## config.mk

```make
export PLATFORM = ihp-sg13g2
export DESIGN_NAME = seg7_number_ctrl
export DESIGN_NICKNAME = d
export VERILOG_FILES = /design/src/rtl/seg7_number_ctrl.sv
export SDC_FILE = /design/constraint.sdc
export NUM_CORES = 1
export LEC_CHECK = 0
export ABC_AREA = 1
export ABC_CLOCK_PERIOD_IN_PS = 1400
export BUFFER_PORTS_ARGS = -buffer_cell sg13g2_buf_2
export CAP_MARGIN = 0
export CORE_MARGIN = 20
export CORE_UTILIZATION = 44
export DETAILED_ROUTE_END_ITERATION = 6
export PLACE_DENSITY_LB_ADDON = 0.2
export SYNTH_ARGS = -nofsm -noshare
export SYNTH_HDL_FRONTEND = slang
export SYNTH_SLANG_ARGS = --single-unit
```

## constraint.sdc

```tcl
create_clock -name clk -period 1.4 [get_ports clk]
set_input_delay 0.21 -clock clk [delete_from_list [all_inputs] [get_ports clk]]
set_output_delay 0.21 -clock clk [all_outputs]
set_load 0.01 [all_outputs]
```

## src/rtl/seg7_number_ctrl.sv

```systemverilog
// Binary-to-BCD sequencer for a bank of 7-segment decoders, with a serial double-dabble engine.
// The optional saturate-on-overflow display is enabled with the SEG7_OVERFLOW_EN macro.
module seg7_number_ctrl #(
    parameter int WIDTH  = 16,
    parameter int DIGITS = 4
) (
    input  logic                  clk,
    input  logic                  reset_n,
    input  logic                  in_valid,
    output logic                  in_ready,
    input  logic [WIDTH-1:0]      in_value,
    input  logic                  blank_zeros,
    output logic                  busy,
    output logic                  update,
    output logic [DIGITS-1:0]     digit_en,
    output logic [4*DIGITS-1:0]   digit_num
`ifdef SEG7_OVERFLOW_EN
    ,
    output logic                  overflow
`endif
);

    localparam int CW = (WIDTH > 1) ? $clog2(WIDTH) : 1;
    localparam int BW = 4 * DIGITS;

    typedef enum logic [1:0] {
        IDLE,
        CONV,
        LOAD
    } state_t;

    state_t            state_q, state_d;
    logic [WIDTH-1:0]  shift_q, shift_d;
    logic [BW-1:0]     bcd_q, bcd_d;
    logic              blank_q, blank_d;
    logic [CW-1:0]     cnt_q, cnt_d;
    logic [DIGITS-1:0] digit_en_q, digit_en_d;
    logic [BW-1:0]     digit_num_q, digit_num_d;
    logic              update_q, update_d;
    logic [BW-1:0]     bcd_adj;
    logic [DIGITS-1:0] en_calc;
    logic              any_nz;

`ifdef SEG7_OVERFLOW_EN
    localparam logic [63:0] MAX_VAL = 64'(10 ** DIGITS - 1);
    logic ovf_flag_q, ovf_flag_d;
    logic overflow_q, overflow_d;
    logic [63:0] in_ext;
    assign in_ext   = 64'(in_value);
    assign overflow = overflow_q;
`endif

    assign in_ready  = (state_q == IDLE);
    assign busy      = (state_q != IDLE);
    assign update    = update_q;
    assign digit_en  = digit_en_q;
    assign digit_num = digit_num_q;

    // Add-3 correction applied to every BCD digit before each shift
    always_comb begin
        bcd_adj = bcd_q;
        for (int i = 0; i < DIGITS; i++) begin
            if (bcd_q[4*i +: 4] >= 4'd5) begin
                bcd_adj[4*i +: 4] = bcd_q[4*i +: 4] + 4'd3;
            end
        end
    end

    // A digit is lit unless it and every more significant digit are zero
    always_comb begin
        any_nz  = 1'b0;
        en_calc = '0;
        for (int i = DIGITS - 1; i >= 0; i--) begin
            any_nz     = any_nz | (|bcd_q[4*i +: 4]);
            en_calc[i] = !blank_q || any_nz || (i == 0);
        end
    end

    always_comb begin
        state_d     = state_q;
        shift_d     = shift_q;
        bcd_d       = bcd_q;
        blank_d     = blank_q;
        cnt_d       = cnt_q;
        digit_en_d  = digit_en_q;
        digit_num_d = digit_num_q;
        update_d    = 1'b0;
`ifdef SEG7_OVERFLOW_EN
        ovf_flag_d  = ovf_flag_q;
        overflow_d  = overflow_q;
`endif
        case (state_q)
            IDLE: begin
                if (in_valid) begin
                    shift_d = in_value;
                    bcd_d   = '0;
                    blank_d = blank_zeros;
                    cnt_d   = CW'(WIDTH - 1);
`ifdef SEG7_OVERFLOW_EN
                    ovf_flag_d = (in_ext > MAX_VAL);
`endif
                    state_d = CONV;
                end
            end
            CONV: begin
                {bcd_d, shift_d} = {bcd_adj, shift_q} << 1;
                cnt_d = cnt_q - CW'(1);
                if (cnt_q == '0) begin
                    state_d = LOAD;
                end
            end
            LOAD: begin
                digit_num_d = bcd_q;
                digit_en_d  = en_calc;
                update_d    = 1'b1;
`ifdef SEG7_OVERFLOW_EN
                overflow_d  = ovf_flag_q;
                if (ovf_flag_q) begin
                    digit_num_d = {DIGITS{4'h9}};
                    digit_en_d  = '1;
                end
`endif
                state_d = IDLE;
            end
            default: begin
                state_d = IDLE;
            end
        endcase
    end

    always_ff @(posedge clk or negedge reset_n) begin
        if (!reset_n) begin
            state_q     <= IDLE;
            shift_q     <= '0;
            bcd_q       <= '0;
            blank_q     <= 1'b0;
            cnt_q       <= '0;
            digit_en_q  <= '0;
            digit_num_q <= '0;
            update_q    <= 1'b0;
`ifdef SEG7_OVERFLOW_EN
            ovf_flag_q  <= 1'b0;
            overflow_q  <= 1'b0;
`endif
        end else begin
            state_q     <= state_d;
            shift_q     <= shift_d;
            bcd_q       <= bcd_d;
            blank_q     <= blank_d;
            cnt_q       <= cnt_d;
            digit_en_q  <= digit_en_d;
            digit_num_q <= digit_num_d;
            update_q    <= update_d;
`ifdef SEG7_OVERFLOW_EN
            ovf_flag_q  <= ovf_flag_d;
            overflow_q  <= overflow_d;
`endif
        end
    end

endmodule

```

==> results.toml, run 1 <==
[status]
status = "complete, but fails checks"
violations = "max-fanout violations"

[timing]
maxSlewViolCount = 0
grt_setup_unrepaired = "false"
slew_headroom = 0.911
post-route-min-period_ns = 1.10
setup_viol_count_final = 0
clock_skew_ns = 0.00240
worst_slew_pin_slew_ns = 0.222
finalHoldViolations = 0
final.setup.tns_ns = 0
drv_fanout = 1
period_utilization_post_route = 0.786
max_freq_mhz = 909

[placed_design]
place.detailed.hpwl_mm = 6.39
placement.io_buffers = 42
place_congestion = 0.496
place.detailed.instances = 362

[worst_setup_path]
worstReg2RegEnd = "shift_q[7]"
worst-setup-path-type = "register to register"
cp_data_required_time_ns = 1.60
critical_path_arrival_ns = 1.30
worst_setup_path_end_kind = "register"
maximum_net_fanout_on_the_critical_path = 7
r2r_slack_ns = 0.30
timing.rr.start = "state_q[0]"
depth_of_the_most_critical_reg_to_reg_path = 6
cp-start-kind = "register"

[clock_tree]
post_cts_hold_buffer_count = 0
tritoncts = "done"
cts_clk_pin_slew_worst_paths_ns = 0.03
clockRootBuffer = "sg13g2_buf_4"
cts.sinks = 60
clk-insertion-delay-late_ns = 0.33
h-tree-depth = 4
cts_buffer_depth = 2
post_cts.resized_instances = 0
cts_post_setup_buffers_inserted = 0
tritoncts.num_buffers = 17

[power_and_ir_drop]
pwr_density_cell_nw_per_um2 = 1100
pwr-share-clk = 0.207
netSwitchingPower_mw = 1.74
leakage_nw = 346
power.ir.vdd_worst_mv = 12.0
power_switching_share = 0.269
p_int_mw = 4.74
part_of_the_total_power_dissipated_in_sequential_elements = 0.532
power.share.combinational = 0.261

[logic_synthesis]
mappedNetlistNets = 319
syn_avg_cell_area_sq_um = 17.0
synth_sequential_area_ratio = 0.578
synthesis.instances = 299
yosys_warnings = 1
synthDistinctLibCells = 25
syn-cell-area_sq_um = 5090
yosys_register_bits = 60

[final_layout]
final_cells = 383
drive_gt1_frac = 0.225
multi_input_area_sq_um = 1680
most_common_cell_after_layout_fill_and_taps_aside = "sg13g2_nand2_1"
ff_latch_area_sq_um = 2940
n_fill_cell = 619
n_diodes = 0
design.final.nets = 401
area_growth_pct = 16.2
most_frequent_cells_in_the_layout = "80 x sg13g2_nand2_1, 60 x sg13g2_dfrbpq_1, 46 x sg13g2_buf_2"

[grt]
grt_start_max_net_pins = 17
wire_length_of_the_first_global_routing_pass_mm = 13.6
grt_antenna_before_repair = 0
all_layer_global_routing_usage = 0.0560
grt_overflow = 0
grt_pass1_vias = 2272

[floorplanning]
dieWidth_microns = 148
die_area_sq_um = 21800
placement_rows = 27
effective_utilization_at_floorplan = 0.466
tapcell.inserted = 0
vertical_extent_of_the_die_microns = 148
core_area_sq_um = 10900
io_pins = 43

[job]
maxCapViolations = 0

[routing]
drtAntennaViolNets = 0
drc_errors = 0
totalWireLength_mm = 8.35
avgViaCountPerCell = 5.56
drt_first_iter_violations = 45
post_drt_wl_per_cell_microns = 21.8
drt-pass1-iter-count = 4
dr_total_vias = 2131

[min_path]
worst_hold_path_startpoint = "in_value[0]"
path_class_of_the_lowest_slack_min_delay_path = "primary input to register"
timing.hold.worst_endpoint = "shift_q[0]"
hold_path_depth = 3
-- cells in the mapped netlist --
cell type | number | area [sq um]
sg13g2_a21oi_1 | 12 | 109
sg13g2_a21oi_2 | 5 | 72.6
sg13g2_a22oi_1 | 17 | 184
sg13g2_buf_1 | 3 | 21.8
sg13g2_buf_16 | 1 | 45.4
sg13g2_buf_2 | 1 | 9.07
sg13g2_buf_4 | 1 | 14.5
sg13g2_buf_8 | 5 | 118
sg13g2_dfrbpq_1 | 60 | 2940
sg13g2_inv_1 | 32 | 174
sg13g2_inv_2 | 4 | 29.0
sg13g2_inv_4 | 5 | 54.4
sg13g2_mux2_1 | 4 | 72.6
sg13g2_nand2_1 | 80 | 581
sg13g2_nand2_2 | 5 | 54.4
sg13g2_nand2b_1 | 3 | 27.2
sg13g2_nand3_1 | 11 | 99.8
sg13g2_nand3b_1 | 2 | 25.4
sg13g2_nand4_1 | 3 | 32.7
sg13g2_nor2_1 | 6 | 43.5
sg13g2_nor2_2 | 3 | 32.7
sg13g2_nor3_1 | 1 | 9.07
sg13g2_nor4_2 | 1 | 21.8
sg13g2_o21ai_1 | 33 | 299
sg13g2_xnor2_1 | 1 | 14.5
-- cell families after synthesis --
| group | count (synthesis) | share of synthesized area |
|---|---|---|
| mux | 4 | 0.0143 |
| compound gates | 67 | 0.131 |
| flops | 60 | 0.578 |
| xor+xnor | 1 | 0.00285 |
| simple gates | 115 | 0.182 |
| buf+inv | 52 | 0.0917 |
-- cell type report --
class,instances,share of cell area
clock inverter,4,0.00368
multi-input combinational,187,0.284
clock buffer,17,0.0663
timing repair buffer,74,0.105
inverter,41,0.0436
sequential,60,0.497
-- power groups by stage --
stage / sequential (mW) / combinational, mW / clock, mW
2_1_floorplan: 3.43 / 1.40 / 0
3_3_place_gp: 3.47 / 1.66 / 0
3_5_place_dp: 3.47 / 1.72 / 0
4_1_cts: 3.45 / 1.71 / 1.37
5_1_grt: 3.50 / 1.94 / 1.44
6_report: 3.45 / 1.69 / 1.34
-- stage by stage --
step	instance area, sq um	utilization	hold slack (ns)	power [mW]	setup WS, ns
finish	5910	0.541	0.0561	6.48	0.300
global route	5910	0.541	0.0487	6.88	0.214
CTS	5910	0.541	0.0465	6.54	0.303
detailed placement	5500	0.503	0.244	5.18	0.292
global placement	5500	0.503	0.255	5.13	0.317
floorplan	5090	-	0.236	4.83	0.618
-- flip-flops by register name, indices dropped and copies added, names as in the netlist --
| register | cells |
|---|---|
| digit_num | 16 |
| blank_q | 1 |
| update | 1 |
| bcd_q | 16 |
| shift_q | 16 |
| digit_en | 4 |
| state_q | 2 |
| cnt_q | 4 |
-- worst max-delay path, cell delays in order, from the launching register on --
cell	delay, ns
sg13g2_dfrbpq_1	0.24
sg13g2_inv_4	0.06
sg13g2_nor2_2	0.15
sg13g2_buf_1	0.18
sg13g2_buf_1	0.18
sg13g2_nand2_1	0.08
sg13g2_a22oi_1	0.09
-- worst max-delay path by stage --
stage | from | slack, ns | end
2_1_floorplan | state_q[0] | 0.62 | bcd_q[12]
3_3_place_gp | state_q[0] | 0.32 | bcd_q[4]
3_5_place_dp | in_valid | 0.29 | shift_q[6]
4_1_cts | state_q[0] | 0.30 | bcd_q[3]
5_1_grt | state_q[0] | 0.21 | shift_q[6]
6_report | state_q[0] | 0.30 | shift_q[7]
-- layer usage --
metal | part of all wire | vias up | GRT usage | wire length [microns]
Metal1 | - | 1196 | - | -
Metal2 | 0.54 | 922 | 0.138 | 4540
Metal3 | 0.45 | 13 | 0.0918 | 3770
Metal4 | 0.0045 | 0 | 0 | 38
Metal5 | 0 | - | 0 | 0
Note: power is estimated with default switching activity, not from simulation.
==> run 2: changes to the inputs <==
--- a/config.mk
+++ b/config.mk
@@ -6,7 +6,7 @@
 export NUM_CORES = 1
 export LEC_CHECK = 0
 export ABC_AREA = 1
-export ABC_CLOCK_PERIOD_IN_PS = 1400
+export ABC_CLOCK_PERIOD_IN_PS = 900
 export BUFFER_PORTS_ARGS = -buffer_cell sg13g2_buf_2
 export CAP_MARGIN = 0
 export CORE_MARGIN = 20
==> constraint.sdc (replaced) <==
create_clock -name clk -period 0.9 [get_ports clk]
set_input_delay 0.135 -clock clk [delete_from_list [all_inputs] [get_ports clk]]
set_output_delay 0.135 -clock clk [all_outputs]
set_load 0.01 [all_outputs]
==> run 2 against run 1 <==
Net effect: the flow still finishes with violations (max-fanout violations); worst setup slack got worse by 0.30 ns; die area did not move; clock skew rose by 0.0013 ns; combinational power rose by 94%; total power rose by 66%; final area rose by 11%; global-route usage rose by 0.18 points; routed wire length rose by 6.5%; sequential power rose by 55%; sequential share of layout area fell by 5.1 points; hold slack got worse by 0.033 ns; clock power rose by 57%; critical endpoint is now busy; largest power group unchanged; highest routed layer is now Metal5.
==> results.toml, run 2 (synthesis gave the netlist of run 1 again) <==
[clock_tree]
cts_buffer_depth = 2
clockRootBuffer = "sg13g2_buf_4"
clk-insertion-delay-late_ns = 0.33
h-tree-depth = 4
cts.sinks = 60
tritoncts.num_buffers = 17
tritoncts = "done"
cts_clk_pin_slew_worst_paths_ns = 0.03

[floorplanning]
tapcell.inserted = 0
dieWidth_microns = 148
die_area_sq_um = 21800
io_pins = 43
effective_utilization_at_floorplan = 0.466
core_area_sq_um = 10900
vertical_extent_of_the_die_microns = 148
placement_rows = 27

[worst_setup_path]
critical_path_arrival_ns = 0.76
cp_data_required_time_ns = 0.76
worst_setup_path_end_kind = "output port"
worst-setup-path-type = "register to output port"
family_with_the_most_delay_on_the_worst_path = "flip-flops"
max_stage_delay_ns = 0.21
worstReg2RegEnd = "bcd_q[11]"
cp-start-kind = "register"
critPathSlowestCell = "sg13g2_dfrbpq_2"
crit_buf_inv = 2
path_cells = "nor2_2, inv_1, buf_2"
depth_of_the_most_critical_reg_to_reg_path = 6
maximum_net_fanout_on_the_critical_path = 4
r2r_slack_ns = 0.02
timing.rr.start = "state_q[0]"
crit_path_start = "state_q[1]"

[routing]
avgViaCountPerCell = 5.47
post_drt_wl_per_cell_microns = 21.2
drt_first_iter_violations = 113
drt-pass1-iter-count = 4
drc_errors = 0
dr_total_vias = 2291
totalWireLength_mm = 8.90
drtAntennaViolNets = 0

[timing]
worst_slew_pin_slew_ns = 0.192
clock_skew_ns = 0.00374
finalHoldViolations = 0
max_freq_mhz = 1120
drv_fanout = 1
period_utilization_post_route = 0.996
whs_ns = 0.0227
setup_viol_count_final = 0
slew_headroom = 0.924
grt_setup_unrepaired = "true"
postLayoutSetupSlackWorst_ns = 0.00326
post-route-min-period_ns = 0.897
maxSlewViolCount = 0

[job]
maxCapViolations = 0

[grt]
grt_overflow = 0
grt_start_max_net_pins = 17
grt_antenna_before_repair = 0
grt_pass1_vias = 2365
all_layer_global_routing_usage = 0.0578
wire_length_of_the_first_global_routing_pass_mm = 13.9

[final_layout]
area_growth_pct = 29.5
drive_gt1_frac = 0.279
finish.utilization = 0.603
n_fill_cell = 586
most_common_cell_after_layout_fill_and_taps_aside = "sg13g2_nand2_1"
layout.cell_area.non_filler_sq_um = 6590
design.final.nets = 437
n_diodes = 0
most_frequent_cells_in_the_layout = "78 x sg13g2_nand2_1, 58 x sg13g2_dfrbpq_1, 53 x sg13g2_buf_2"

[power_and_ir_drop]
power.ir.vdd_worst_mv = 31.9
p_total_mw = 10.7
leakage_nw = 318
pwr_density_cell_nw_per_um2 = 1630

[min_path]
path_class_of_the_lowest_slack_min_delay_path = "primary input to register"
worst_hold_path_startpoint = "in_value[1]"
timing.hold.worst_endpoint = "shift_q[1]"
hold_path_depth = 3

[placed_design]
place_congestion = 0.492
place.detailed.hpwl_mm = 6.46
place_ws_ns = -0.000768
placedInstanceArea_sq_um = 5690
placement.io_buffers = 42

[status]
status = "complete, but fails checks"
violations = "max-fanout violations"
-- run 2: stage by stage --
step / std cells / TNS [ns]
floorplan: 299 / 0
global placement: 369 / 0
detailed placement: 369 / -0.000768
CTS: 404 / -0.0102
global route: 419 / -0.309
finish: 419 / 0
-- run 2: layer usage --
metal / global-route usage / wire length [microns] / vias to the layer above
Metal5: 0 / 2 / -
Metal4: 0 / 143 / 2
Metal3: 0.0984 / 3970 / 32
Metal2: 0.137 / 4780 / 988
Metal1: - / - / 1269
-- run 2: worst max-delay path by stage --
stage                        to  slack, ns  cells past startpoint
floorplan             bcd_q[12]       0.12                      6
global placement    shift_q[11]       0.03                      6
detailed placement   shift_q[7]    -0.0008                      6
CTS                        busy      -0.01                      3
global route           cnt_q[3]      -0.05                      6
finish                     busy      0.003                      3
-- run 2: report_power, final --
part | total, mW | switching (mW) | internal [mW]
logic | 3.28 | 1.78 | 1.50
registers | 5.36 | 0.372 | 4.99
clock network | 2.10 | 0.747 | 1.35
total | 10.7 | 2.90 | 7.84
-- run 2: final cells by class --
class	instances	area [sq um]	share of cell area
Clock inverter	4	21.8	0.00330
Inverter	41	258	0.0391
Clock buffer	17	392	0.0595
Multi-Input combinational cell	187	1710	0.259
Sequential cell	60	2940	0.447
Timing Repair Buffer	110	1270	0.193
-- run 2: worst reg2reg max path: stages (launching register included) --
cell and delay (ns):
sg13g2_dfrbpq_2 0.21, sg13g2_inv_4 0.04, sg13g2_nor2_2 0.13, sg13g2_buf_4 0.16
sg13g2_buf_8 0.09, sg13g2_nand3_1 0.08, sg13g2_o21ai_1 0.05
-- run 2: what timing repair did --
| item | in CTS | in global routing |
|---|---|---|
| pin swaps | 1 | 7 |
| setup buffers | 2 | 13 |
| hold buffers | 12 | 3 |
| gates resized for setup | 2 | 20 |
| hold endpoints to repair | 12 | 3 |
| setup endpoints to repair | 3 | 35 |
